<file path="src/rtl/sram22_ctrl_pkg.sv">
// Shared definitions for the SRAM22 request controller: pointer-width helper,
// default geometry and the request bundle type.
package sram22_ctrl_pkg;

  // Minimum bits needed to index 'value' entries (at least 1).
  function automatic int clog2(input int value);
    int r;
    r = 0;
    while ((1 << r) < value) r++;
    return (r == 0) ? 1 : r;
  endfunction

  localparam int DATA_WIDTH_DEF  = 8;
  localparam int ADDR_WIDTH_DEF  = 12;
  localparam int WMASK_WIDTH_DEF = 1;
  localparam int RSP_DEPTH_DEF   = 2;
  localparam int PTR_W           = clog2(RSP_DEPTH_DEF);

  typedef struct packed {
    logic                       we;
    logic [WMASK_WIDTH_DEF-1:0] wmask;
    logic [ADDR_WIDTH_DEF-1:0]  addr;
    logic [DATA_WIDTH_DEF-1:0]  wdata;
  } sram_req_t;

endpackage

</file>
<file path="src/rtl/sram22_rsp_fifo.sv">
// Response skid FIFO: DEPTH x WIDTH, synchronous push/pop, occupancy count.
// When empty the output holds the last popped word (zero after reset).
module sram22_rsp_fifo
  import sram22_ctrl_pkg::*;
#(
  parameter int DEPTH = 2,
  parameter int WIDTH = 8,
  localparam int AW   = clog2(DEPTH),
  localparam int CW   = clog2(DEPTH + 1)
) (
  input  logic             clk,
  input  logic             rst_n,
  input  logic             push,
  input  logic [WIDTH-1:0] din,
  input  logic             pop,
  output logic [WIDTH-1:0] dout,
  output logic [CW-1:0]    count
);

  logic [WIDTH-1:0] mem [DEPTH];
  logic [AW-1:0]    wr_ptr;
  logic [AW-1:0]    rd_ptr;
  logic [WIDTH-1:0] last_q;
  logic             empty;
  logic             do_push;
  logic             do_pop;

  assign empty   = (count == '0);
  assign do_push = push && (count < CW'(DEPTH));
  assign do_pop  = pop && !empty;

  // Storage, pointers and occupancy; push and pop in one cycle keep the count.
  always_ff @(posedge clk or negedge rst_n) begin
    if (!rst_n) begin
      for (int i = 0; i < DEPTH; i++) mem[i] <= '0;
      wr_ptr <= '0;
      rd_ptr <= '0;
      count  <= '0;
      last_q <= '0;
    end else begin
      if (do_push) begin
        mem[wr_ptr] <= din;
        wr_ptr      <= (wr_ptr == AW'(DEPTH - 1)) ? '0 : wr_ptr + AW'(1);
      end
      if (do_pop) begin
        last_q <= mem[rd_ptr];
        rd_ptr <= (rd_ptr == AW'(DEPTH - 1)) ? '0 : rd_ptr + AW'(1);
      end
      case ({do_push, do_pop})
        2'b10:   count <= count + CW'(1);
        2'b01:   count <= count - CW'(1);
        default: count <= count;
      endcase
    end
  end

  // Head of queue when occupied, otherwise the most recently consumed word.
  always_comb begin
    dout = empty ? last_q : mem[rd_ptr];
  end

endmodule

</file>
<file path="src/rtl/sram22_req_ctrl.sv">
// Initiator-side front end for an SRAM22 single-port macro.
// Requests pass straight to the macro port; reads return in order through a
// credit-protected skid FIFO. Optional performance counters are built when
// SRAM22_REQ_CTRL_PERF_EN is defined.
module sram22_req_ctrl
  import sram22_ctrl_pkg::*;
#(
  parameter int DATA_WIDTH  = 8,
  parameter int ADDR_WIDTH  = 12,
  parameter int WMASK_WIDTH = 1,
  parameter int RSP_DEPTH   = 2
) (
  input  logic                   clk,
  input  logic                   rst_n,
  input  logic                   req_valid,
  output logic                   req_ready,
  input  logic                   req_we,
  input  logic [WMASK_WIDTH-1:0] req_wmask,
  input  logic [ADDR_WIDTH-1:0]  req_addr,
  input  logic [DATA_WIDTH-1:0]  req_wdata,
  output logic                   rsp_valid,
  input  logic                   rsp_ready,
  output logic [DATA_WIDTH-1:0]  rsp_rdata,
  output logic                   sram_we,
  output logic [WMASK_WIDTH-1:0] sram_wmask,
  output logic [ADDR_WIDTH-1:0]  sram_addr,
  output logic [DATA_WIDTH-1:0]  sram_din,
  input  logic [DATA_WIDTH-1:0]  sram_dout
`ifdef SRAM22_REQ_CTRL_PERF_EN
  ,
  output logic [31:0]            perf_rd_cnt,
  output logic [31:0]            perf_wr_cnt,
  output logic [31:0]            perf_stall_cnt
`endif
);

  localparam int CW = clog2(RSP_DEPTH + 1);

  logic          rd_pending;
  logic          req_fire;
  logic          rsp_pop;
  logic [CW-1:0] fifo_count;
  logic [CW:0]   credits_used;

  assign req_fire   = req_valid && req_ready;
  assign rsp_pop    = rsp_valid && rsp_ready;
  assign sram_we    = req_fire && req_we;
  assign sram_wmask = req_wmask;
  assign sram_addr  = req_addr;
  assign sram_din   = req_wdata;
  assign rsp_valid  = (fifo_count != '0);

  // Outstanding slots: buffered + in-flight, minus the one leaving this cycle.
  // A pop only happens with a non-empty FIFO, so this cannot underflow.
  always_comb begin
    credits_used = {1'b0, fifo_count} + (CW + 1)'(rd_pending) - (CW + 1)'(rsp_pop);
    req_ready    = rst_n && (credits_used < (CW + 1)'(RSP_DEPTH));
  end

  // Marks that the macro's dout carries read data on the following cycle.
  always_ff @(posedge clk or negedge rst_n) begin
    if (!rst_n) rd_pending <= 1'b0;
    else        rd_pending <= req_fire && !req_we;
  end

  sram22_rsp_fifo #(
    .DEPTH (RSP_DEPTH),
    .WIDTH (DATA_WIDTH)
  ) u_rsp_fifo (
    .clk   (clk),
    .rst_n (rst_n),
    .push  (rd_pending),
    .din   (sram_dout),
    .pop   (rsp_pop),
    .dout  (rsp_rdata),
    .count (fifo_count)
  );

`ifdef SRAM22_REQ_CTRL_PERF_EN
  // Free-running event counters; wrap naturally at 2^32.
  always_ff @(posedge clk or negedge rst_n) begin
    if (!rst_n) begin
      perf_rd_cnt    <= '0;
      perf_wr_cnt    <= '0;
      perf_stall_cnt <= '0;
    end else begin
      if (req_fire && !req_we)      perf_rd_cnt    <= perf_rd_cnt + 32'd1;
      if (req_fire && req_we)       perf_wr_cnt    <= perf_wr_cnt + 32'd1;
      if (req_valid && !req_ready)  perf_stall_cnt <= perf_stall_cnt + 32'd1;
    end
  end
`endif

endmodule
</file>
<file path="config.mk">
export PLATFORM = asap7
export DESIGN_NAME = sram22_req_ctrl
export DESIGN_NICKNAME = d
export VERILOG_FILES = /design/src/rtl/sram22_ctrl_pkg.sv /design/src/rtl/sram22_rsp_fifo.sv /design/src/rtl/sram22_req_ctrl.sv
export SDC_FILE = /design/constraint.sdc
export NUM_CORES = 1
export LEC_CHECK = 0
export BUFFER_PORTS_ARGS = -buffer_cell BUFx2_ASAP7_75t_R
export CELL_PAD_IN_SITES_DETAIL_PLACEMENT = 1
export CELL_PAD_IN_SITES_GLOBAL_PLACEMENT = 1
export CORE_MARGIN = 1
export CORE_UTILIZATION = 42
export CORNER = WC
export CTS_CLUSTER_DIAMETER = 10
export DETAILED_ROUTE_END_ITERATION = 7
export PLACE_DENSITY_LB_ADDON = 0.25
export SETUP_SLACK_MARGIN = 40.0
export SYNTH_ARGS = -nofsm -noshare
export SYNTH_HDL_FRONTEND = slang
export SYNTH_HIERARCHICAL = 1
export SYNTH_MINIMUM_KEEP_SIZE = 0
export SYNTH_SLANG_ARGS = --single-unit
</file>
<file path="constraint.sdc">
# times in ps, capacitances in fF
create_clock -name clk -period 635 [get_ports clk]
set_clock_uncertainty 10 [all_clocks]
set_input_delay 95.25 -clock clk [delete_from_list [all_inputs] [get_ports clk]]
set_output_delay 95.25 -clock clk [all_outputs]
set_load 1 [all_outputs]
</file>
==> results of run 1 <==
[final timing paths]
path	from	endpoint	slack, ps	cells past startpoint
min in group asynchronous	rst_n	u_rsp_fifo/wr_ptr	43	1
max in group asynchronous	rst_n	u_rsp_fifo/last_q[4]	524	1
hold / removal	req_valid	rd_pending	32	2
setup reg to reg	u_rsp_fifo/count[1]	u_rsp_fifo/rd_ptr	181	5
setup / recovery	u_rsp_fifo/count[1]	rsp_rdata[5]	92	4
hold reg to reg	u_rsp_fifo/mem[6]	u_rsp_fifo/mem[6]	94	2
[metrics by stage]
step	setup slack, ps	power (mW)
6_report	92.1	0.242
3_5_place_dp	182	0.210
4_1_cts	89.4	0.244
2_1_floorplan	194	0.192
5_1_grt	72.3	0.252
3_3_place_gp	192	0.207
[where the power goes]
group          total (mW)  switching (mW)  leakage (nW)  internal, mW
sequential         0.0945          0.0219          68.9        0.0726
combinational       0.113          0.0511           141        0.0620
clock              0.0341          0.0144          15.6        0.0196
[synth_stat cells]
cell type and count:
OR3x1 8, BUFx2 25, OR2x2 1, AND4x2 2, AOI21x1 8, DFFASRHQNx1 29, XOR2x2 1, AND2x2 3
BUFx6f 1, XNOR2x2 1, AO221x1 1, AND3x1 2, NAND2x2 1, AO21x2 1, AO21x1 24, OAI21x1 2
OA21x2 18, INVx2 1, BUFx3 4, BUFx12f 1, NOR2x1 17, INVx1 14, AO22x1 1, TIEHIx1 2
INVx6 1, NAND2x1 10
[worst register-to-register path, stage by stage (launching register included)]
cell and delay, ps:
DFFASRHQNx1 140, INVx1 54, OR2x2 43, AND2x2 67, AND2x2 67, XNOR2x2 46
[per-layer routing]
metal	up-vias	global-route usage [%]	wire (um)
M5	8	3.24	29
M7	-	0	0
M6	0	0.294	1
M3	86	11.7	208
M1	582	-	-
M4	38	3.06	42
M2	841	11.8	144
[cell families after synthesis]
family	share of synthesized area, %
compound gates	22.6
buf+inv	13.9
simple gates	16.4
flops	45.4
xor+xnor	1.32
other cells	0.361
[sequential cells by signal, indices dropped and copies added (netlist names)]
register           flops
rd_pending             1
u_rsp_fifo/count       2
u_rsp_fifo/last_q      8
u_rsp_fifo/mem        16
u_rsp_fifo/rd_ptr      1
u_rsp_fifo/wr_ptr      1
[area by class of cell]
cell class | count | share of cell area [%]
tie cells | 29 | 4.70
inverters | 16 | 2.92
repair buffers | 23 | 6.21
flip-flops and latches | 29 | 40.7
multi-input cells | 101 | 36.2
clock buffers | 8 | 3.40
well taps | 54 | 5.83
==> results.json, run 1 <==
{
  "ys_ff_latch": 29,
  "dp_hpwl_um": 317,
  "die_area_sq_um": 92.0,
  "hold_ws_ps": 32.5,
  "synth_top_area_share_pct": 45.4,
  "clock-sinks": 29,
  "cts_hold_buf": 0,
  "ys.warnings.count": 33,
  "path_max_fanout": 25,
  "port_buffers": 23,
  "num_antenna_cells": 0,
  "nets": 239,
  "power.density_nw_per_um2": 8960,
  "yosysUniqueCellTypes": 26,
  "post-route-drc-count": 0,
  "cp-end-kind": "output port",
  "routed_wl_um": 426,
  "start_util_pct": 43.9,
  "gr-total-overflow": 0,
  "worstSetupPathType": "reg2out",
  "core_sq_um": 55.1,
  "worst-path-buf-inv": 1,
  "cts_made_buffers": 5,
  "fp.dieW_um": 9.59,
  "cts_setup_buffers": 0,
  "max_slew_margin_pct": 28.6,
  "synth_area_sq_um": 24.2,
  "multi_input_area_sq_um": 9.77,
  "utilization_pct": 49.0,
  "drive_above_1_share_pct": 29.6,
  "rsz0062_at_grt": "no",
  "stdcell_area_sq_um": 27.0,
  "tightest_slew_ps": 228,
  "cts_tree": "done",
  "clk_path_buf_depth": 2,
  "place_congestion": 0.520,
  "period_needed_ps": 543,
  "drt_pass1_iterations": 3,
  "layout_common_cells": "DFFASRHQNx1 (29), TIEHIx1 (29), BUFx2 (28)",
  "fmax_mhz": 1840,
  "yosysTopAreaCell": "DFFASRHQNx1",
  "cts-resized-gates": 0,
  "clk_pin_slew_worst_paths_ps": 44,
  "drt_iter0_markers": 7,
  "worstHoldPathType": "in2reg",
  "arrival_ps": 438,
  "hold_viol_final": 0,
  "setup_violations": 0,
  "syn2layout_area_growth_pct": 11.4,
  "vias": 1555,
  "crit_path_max_incr_delay_ps": 140,
  "synthTopCellsByArea": "DFFASRHQNx1 (45%), AO21x1 (8.7%), OA21x2 (7.6%)",
  "track_usage_pct": 6.07,
  "die_y_um": 9.59,
  "period_share_pct": 85.5,
  "wl_per_cell_um": 1.64,
  "place_inst": 252,
  "drv_cap": 0,
  "p_leak_nw": 225,
  "seqCellArea_sq_um": 11.0,
  "cp_top_family": "simple AND/OR/NAND/NOR gates",
  "cts_root_buf": "BUFx2",
  "post_drt_via_cell_ratio": 5.98,
  "status": "completed",
  "cp-start-kind": "register",
  "synth-seq-area-share_pct": 45.4,
  "crit_required_ps": 530,
  "grt_max_degree": 33,
  "slew_viol_final": 0,
  "pin_count": 66,
  "fin_setup_tns_ps": 0,
  "grt_pass1_wl_um": 684,
  "fin_cells": 260,
  "cp_cell_sequence": "NAND2x2 -> NOR2x1 -> AO21x1 -> BUFx2",
  "synthCells": 179,
  "fillCellCount": 384,
  "vdd_drop_max_v": 0.00165,
  "syn_avg_cell_area_sq_um": 0.135,
  "htreeDepth": 2,
  "ant_nets": 0,
  "rows": 27,
  "worst_path_max_delay_cell": "DFFASRHQNx1",
  "dpl_cell_area_sq_um": 26.1,
  "grt_pass1_vias": 1516,
  "clock_latency_ps": 74
}
No activity file was read; power rests on OpenSTA's default activity.
==> run 2, diff against run 1 <==
- CORE_UTILIZATION: 42 -> 39
- clock period: 635 -> 570 ps (I/O delays scaled with it)
==> results.json, run 2 (synthesis results as in run 1) <==
{
  "status": "completed",
  "power.density_nw_per_um2": 10000,
  "htreeDepth": 2,
  "vias": 1591,
  "cp-start-kind": "register",
  "track_usage_pct": 5.99,
  "rr_endpoint": "u_rsp_fifo/count[0]",
  "num_antenna_cells": 0,
  "worstHoldPathType": "in2async",
  "vdd_drop_max_v": 0.00190,
  "stdcell_area_sq_um": 27.7,
  "rows": 28,
  "crit_required_ps": 475,
  "largestRegisters": "u_rsp_fifo/mem (16), u_rsp_fifo/last_q (8), u_rsp_fifo/count (2)",
  "period_needed_ps": 504,
  "place_inst": 256,
  "cp-end-kind": "output port",
  "cts_root_buf": "BUFx2",
  "ff2ff_path_depth": 6,
  "cts_tree": "done",
  "m4_usage_pct": 2.36,
  "grt_max_degree": 20,
  "clock-sinks": 29,
  "grt_pass1_wl_um": 734,
  "cts_made_buffers": 5,
  "drv_cap": 0,
  "worstSetupPathType": "reg2out",
  "p_leak_nw": 235,
  "path_max_fanout": 5,
  "wl_per_cell_um": 1.69,
  "tightest_slew_ps": 224,
  "nets": 246,
  "die_area_sq_um": 97.6,
  "routed_wl_um": 454,
  "grt_pass1_vias": 1543,
  "slew_viol_final": 0,
  "grt_use_m2_pct": 12.7,
  "core_sq_um": 59.2,
  "place_congestion": 0.511,
  "fin_total_pwr_mw": 0.277,
  "clk_path_buf_depth": 2,
  "period_share_pct": 88.4,
  "hold_viol_final": 0,
  "drt_pass1_iterations": 4,
  "final_common_cell": "BUFx2",
  "syn2layout_area_growth_pct": 14.5,
  "gr-total-overflow": 0,
  "pin_count": 66,
  "drt_iter0_markers": 2,
  "fp.dieW_um": 9.88,
  "post_drt_via_cell_ratio": 5.91,
  "max_slew_margin_pct": 29.9,
  "port_buffers": 23,
  "setup_violations": 0,
  "fin_cells": 269,
  "dpl_cell_area_sq_um": 26.3,
  "fmax_mhz": 1980,
  "seqCellArea_sq_um": 11.0,
  "rsz0062_at_grt": "no",
  "clock_latency_ps": 74,
  "dp_hpwl_um": 345,
  "grt_use_m3_pct": 11.0,
  "grt.busiest_layer": "M2",
  "largest_register_ffs": 16,
  "start_util_pct": 40.9,
  "clk_pin_slew_worst_paths_ps": 44,
  "r2r_slack_ps": 129,
  "fin_setup_tns_ps": 0,
  "layout_common_cells": "BUFx2 (32), DFFASRHQNx1 (29), TIEHIx1 (29)",
  "post-route-drc-count": 0,
  "ant_nets": 0,
  "arrival_ps": 408,
  "die_y_um": 9.88,
  "endpoint": "sram_we",
  "regMostFlops": "u_rsp_fifo/mem",
  "cp-startpoint": "u_rsp_fifo/count[0]",
  "multi_input_area_sq_um": 9.86,
  "reg2reg_from": "u_rsp_fifo/count[0]",
  "drive_above_1_share_pct": 31.5,
  "cts-resized-gates": 0,
  "fillCellCount": 400
}
-- run 2: changes by cell type in the layout (fill, tap and decap cells not counted) --
cell and change:
BUFx2 +4, NAND2x1 +1, BUFx6f +2
-- run 2: power breakdown --
part / leakage [nW] / internal (mW) / switching [mW]
Combinational: 151 / 0.0736 / 0.0681
Sequential: 68.9 / 0.0808 / 0.0167
Clock: 15.6 / 0.0219 / 0.0160
-- run 2: worst min path at each step --
stage                   start                 end  slack, ps  cells after the start
detailed placement      rst_n   u_rsp_fifo/wr_ptr         90                      1
CTS                 req_valid          rd_pending         19                      2
finish                  rst_n  u_rsp_fifo/mem[11]         21                      2
global placement        rst_n   u_rsp_fifo/wr_ptr         88                      1
floorplan               rst_n          rd_pending         47                      0
global route        req_valid          rd_pending         16                      2
-- run 2: area by class of cell --
type	count	area share [%]
tie	29	4.58
sequential	29	39.7
inverter	16	2.84
clock buffer	8	3.31
timing repair buffer	29	8.15
tap	56	5.89
multi-input combinational	102	35.6
-- run 2: metrics by stage --
| step | utilization [%] | setup WS [ps] | hold slack, ps |
|---|---|---|---|
| after floorplan | - | 129 | 47.3 |
| after CTS | 46.2 | 49.7 | 18.9 |
| after detailed placement | 44.4 | 125 | 90.2 |
| final | 46.8 | 66.1 | 20.9 |
| after global placement | 44.4 | 136 | 88.3 |
| after global routing | 46.8 | 45.8 | 15.7 |
-- run 2: repair_timing --
| item | 4_1_cts | 5_1_grt |
|---|---|---|
| hold buffers | 1 | 0 |
| endpoints found under the setup margin | 8 | 5 |
| hold endpoints to repair | 10 | 0 |
| pin swaps | 1 | 0 |
| gates cloned | 1 | 0 |
| setup buffers | 0 | 3 |
-- run 2: worst max-delay path: stages (launching register included) --
cell and delay, ps:
DFFASRHQNx1 133, INVx1 45, OA21x2 45, OAI21x1 26
AND4x2 54, BUFx2 29
-- run 2: routing by layer --
layer,vias up,wire (um)
M7,-,0
M6,0,0
M5,6,29
M4,48,35
M3,72,210
M2,868,178
M1,597,-
==> run 3, diff against run 2 <==
- CORE_ASPECT_RATIO: unset -> 1.2
- CORE_UTILIZATION: 39 -> 30
==> results.json, run 3 (synthesis results as in run 1) <==
{
  "vdd_drop_max_v": 0.00166,
  "pin_count": 66,
  "cts-resized-gates": 0,
  "clock_latency_ps": 73,
  "seqCellArea_sq_um": 11.0,
  "wirelength_m2_um": 158,
  "dpl_cell_area_sq_um": 26.8,
  "stdcell_area_sq_um": 27.8,
  "vias": 1575,
  "die_area_sq_um": 121,
  "grt_pass1_vias": 1493,
  "fillCellCount": 486,
  "drt_pass1_iterations": 2,
  "path_max_fanout": 17,
  "grt_pass1_wl_um": 697,
  "post_drt_via_cell_ratio": 5.55,
  "syn2layout_area_growth_pct": 14.8,
  "fin_setup_tns_ps": 0,
  "start_util_pct": 30.6,
  "r2r_slack_ps": 131,
  "power.density_nw_per_um2": 9490,
  "regMostFlops": "u_rsp_fifo/mem",
  "place_congestion": 0.511,
  "fp.dieW_um": 10.2,
  "fmax_mhz": 1970,
  "core_sq_um": 79.3,
  "crit_path_max_incr_delay_ps": 182,
  "htreeDepth": 2,
  "ant_nets": 0,
  "cts_tree": "done",
  "hold_viol_final": 0,
  "die_y_um": 11.8,
  "final_common_cell": "BUFx2",
  "rr_endpoint": "u_rsp_fifo/rd_ptr",
  "period_share_pct": 88.9,
  "largestRegisters": "u_rsp_fifo/mem (16), u_rsp_fifo/last_q (8), u_rsp_fifo/count (2)",
  "clk_path_buf_depth": 2,
  "multi_input_area_sq_um": 9.86,
  "worst_path_max_delay_cell": "DFFASRHQNx1",
  "cp_cell_sequence": "NAND2x1 -> OA21x2 -> AO21x1 -> BUFx2",
  "slew_viol_final": 0,
  "clk_pin_slew_worst_paths_ps": 42,
  "drt_iter0_markers": 20,
  "cts_made_buffers": 5,
  "tightest_slew_ps": 233,
  "nets": 246,
  "largest_register_ffs": 16,
  "gr-total-overflow": 0,
  "track_usage_pct": 4.66,
  "max_slew_margin_pct": 27.2,
  "layout_common_cells": "BUFx2 (34), DFFASRHQNx1 (29), TIEHIx1 (29)",
  "wl_m4_um": 28,
  "cts_root_buf": "BUFx2",
  "grt_max_degree": 23,
  "port_buffers": 23,
  "drv_cap": 0,
  "cp-startpoint": "u_rsp_fifo/rd_ptr",
  "routed_wl_um": 423,
  "wl_per_cell_um": 1.49,
  "post-route-drc-count": 0,
  "drive_above_1_share_pct": 31.1,
  "setup_violations": 0,
  "cp-end-kind": "output port",
  "num_antenna_cells": 0,
  "ff2ff_path_depth": 5,
  "worstSetupPathType": "reg2out",
  "dp_hpwl_um": 307,
  "arrival_ps": 411,
  "reg2reg_from": "u_rsp_fifo/count[0]",
  "wl_m3_um": 207,
  "crit_required_ps": 475,
  "period_needed_ps": 507,
  "fin_total_pwr_mw": 0.264,
  "cp-start-kind": "register",
  "rsz0062_at_grt": "no",
  "status": "completed",
  "rows": 36,
  "p_leak_nw": 227,
  "endpoint": "rsp_rdata[6]",
  "clock-sinks": 29,
  "worstHoldPathType": "in2async"
}
## run 3: cell count changes in the layout (fill, tap and decap cells not counted), sizes merged
cell	before	now
BUF	37	36
## run 3: routing by layer
| layer | global-route usage [%] | part of all wire (%) | vias to the layer above |
|---|---|---|---|
| M7 | 0 | 0 | - |
| M6 | 0.218 | 0 | 0 |
| M5 | 2.18 | 6.4 | 6 |
| M4 | 1.70 | 6.6 | 58 |
| M3 | 9.26 | 49 | 56 |
| M2 | 9.66 | 37 | 859 |
| M1 | - | - | 596 |
## run 3: timing repair
| item | 4_1_cts | 5_1_grt |
|---|---|---|
| pin swaps | 1 | 0 |
| hold buffers | 1 | 0 |
| cloned | 1 | 0 |
| setup buffers | 0 | 2 |
| endpoints found under the setup margin | 1 | 1 |
| hold endpoints to repair | 7 | 0 |
## run 3: critical path, delay by kind of cell, from the launching register on
family	cells	cell delay [ps]
DFF	1	182
AOI/OAI and AO/OA	2	75
and+or+nand+nor	1	49
buffers and inverters	1	28
## run 3: where the power goes
group | total [mW] | internal (mW) | switching, mW
registers | 0.102 | 0.0809 | 0.0208
clock network | 0.0280 | 0.0129 | 0.0151
logic | 0.134 | 0.0724 | 0.0615
## run 3: area by class of cell
class,count,share of cell area [%]
clock buffer,7,2.20
inverter,16,2.83
multi-input combinational,102,35.4
sequential,29,39.5
tap,72,7.55
tie,29,4.56
timing repair buffer,29,7.87
## run 3: how the worst min path moves through the flow
stage	to	slack [ps]
finish	u_rsp_fifo/mem[12]	19
floorplan	rd_pending	47
global placement	u_rsp_fifo/mem[12]	85
CTS	u_rsp_fifo/mem[12]	19
detailed placement	u_rsp_fifo/mem[12]	85
global route	u_rsp_fifo/mem[12]	13
## run 3: per-stage QoR
step                util, %  setup slack (ps)  cells  hold WS, ps
floorplan                 -               129    206         47.3
global route           35.1              41.3    284         13.1
finish                 35.1              63.5    284         19.3
detailed placement     33.8               128    273         84.6
CTS                    34.8              54.6    282         18.6
global placement       33.8               132    273         84.6
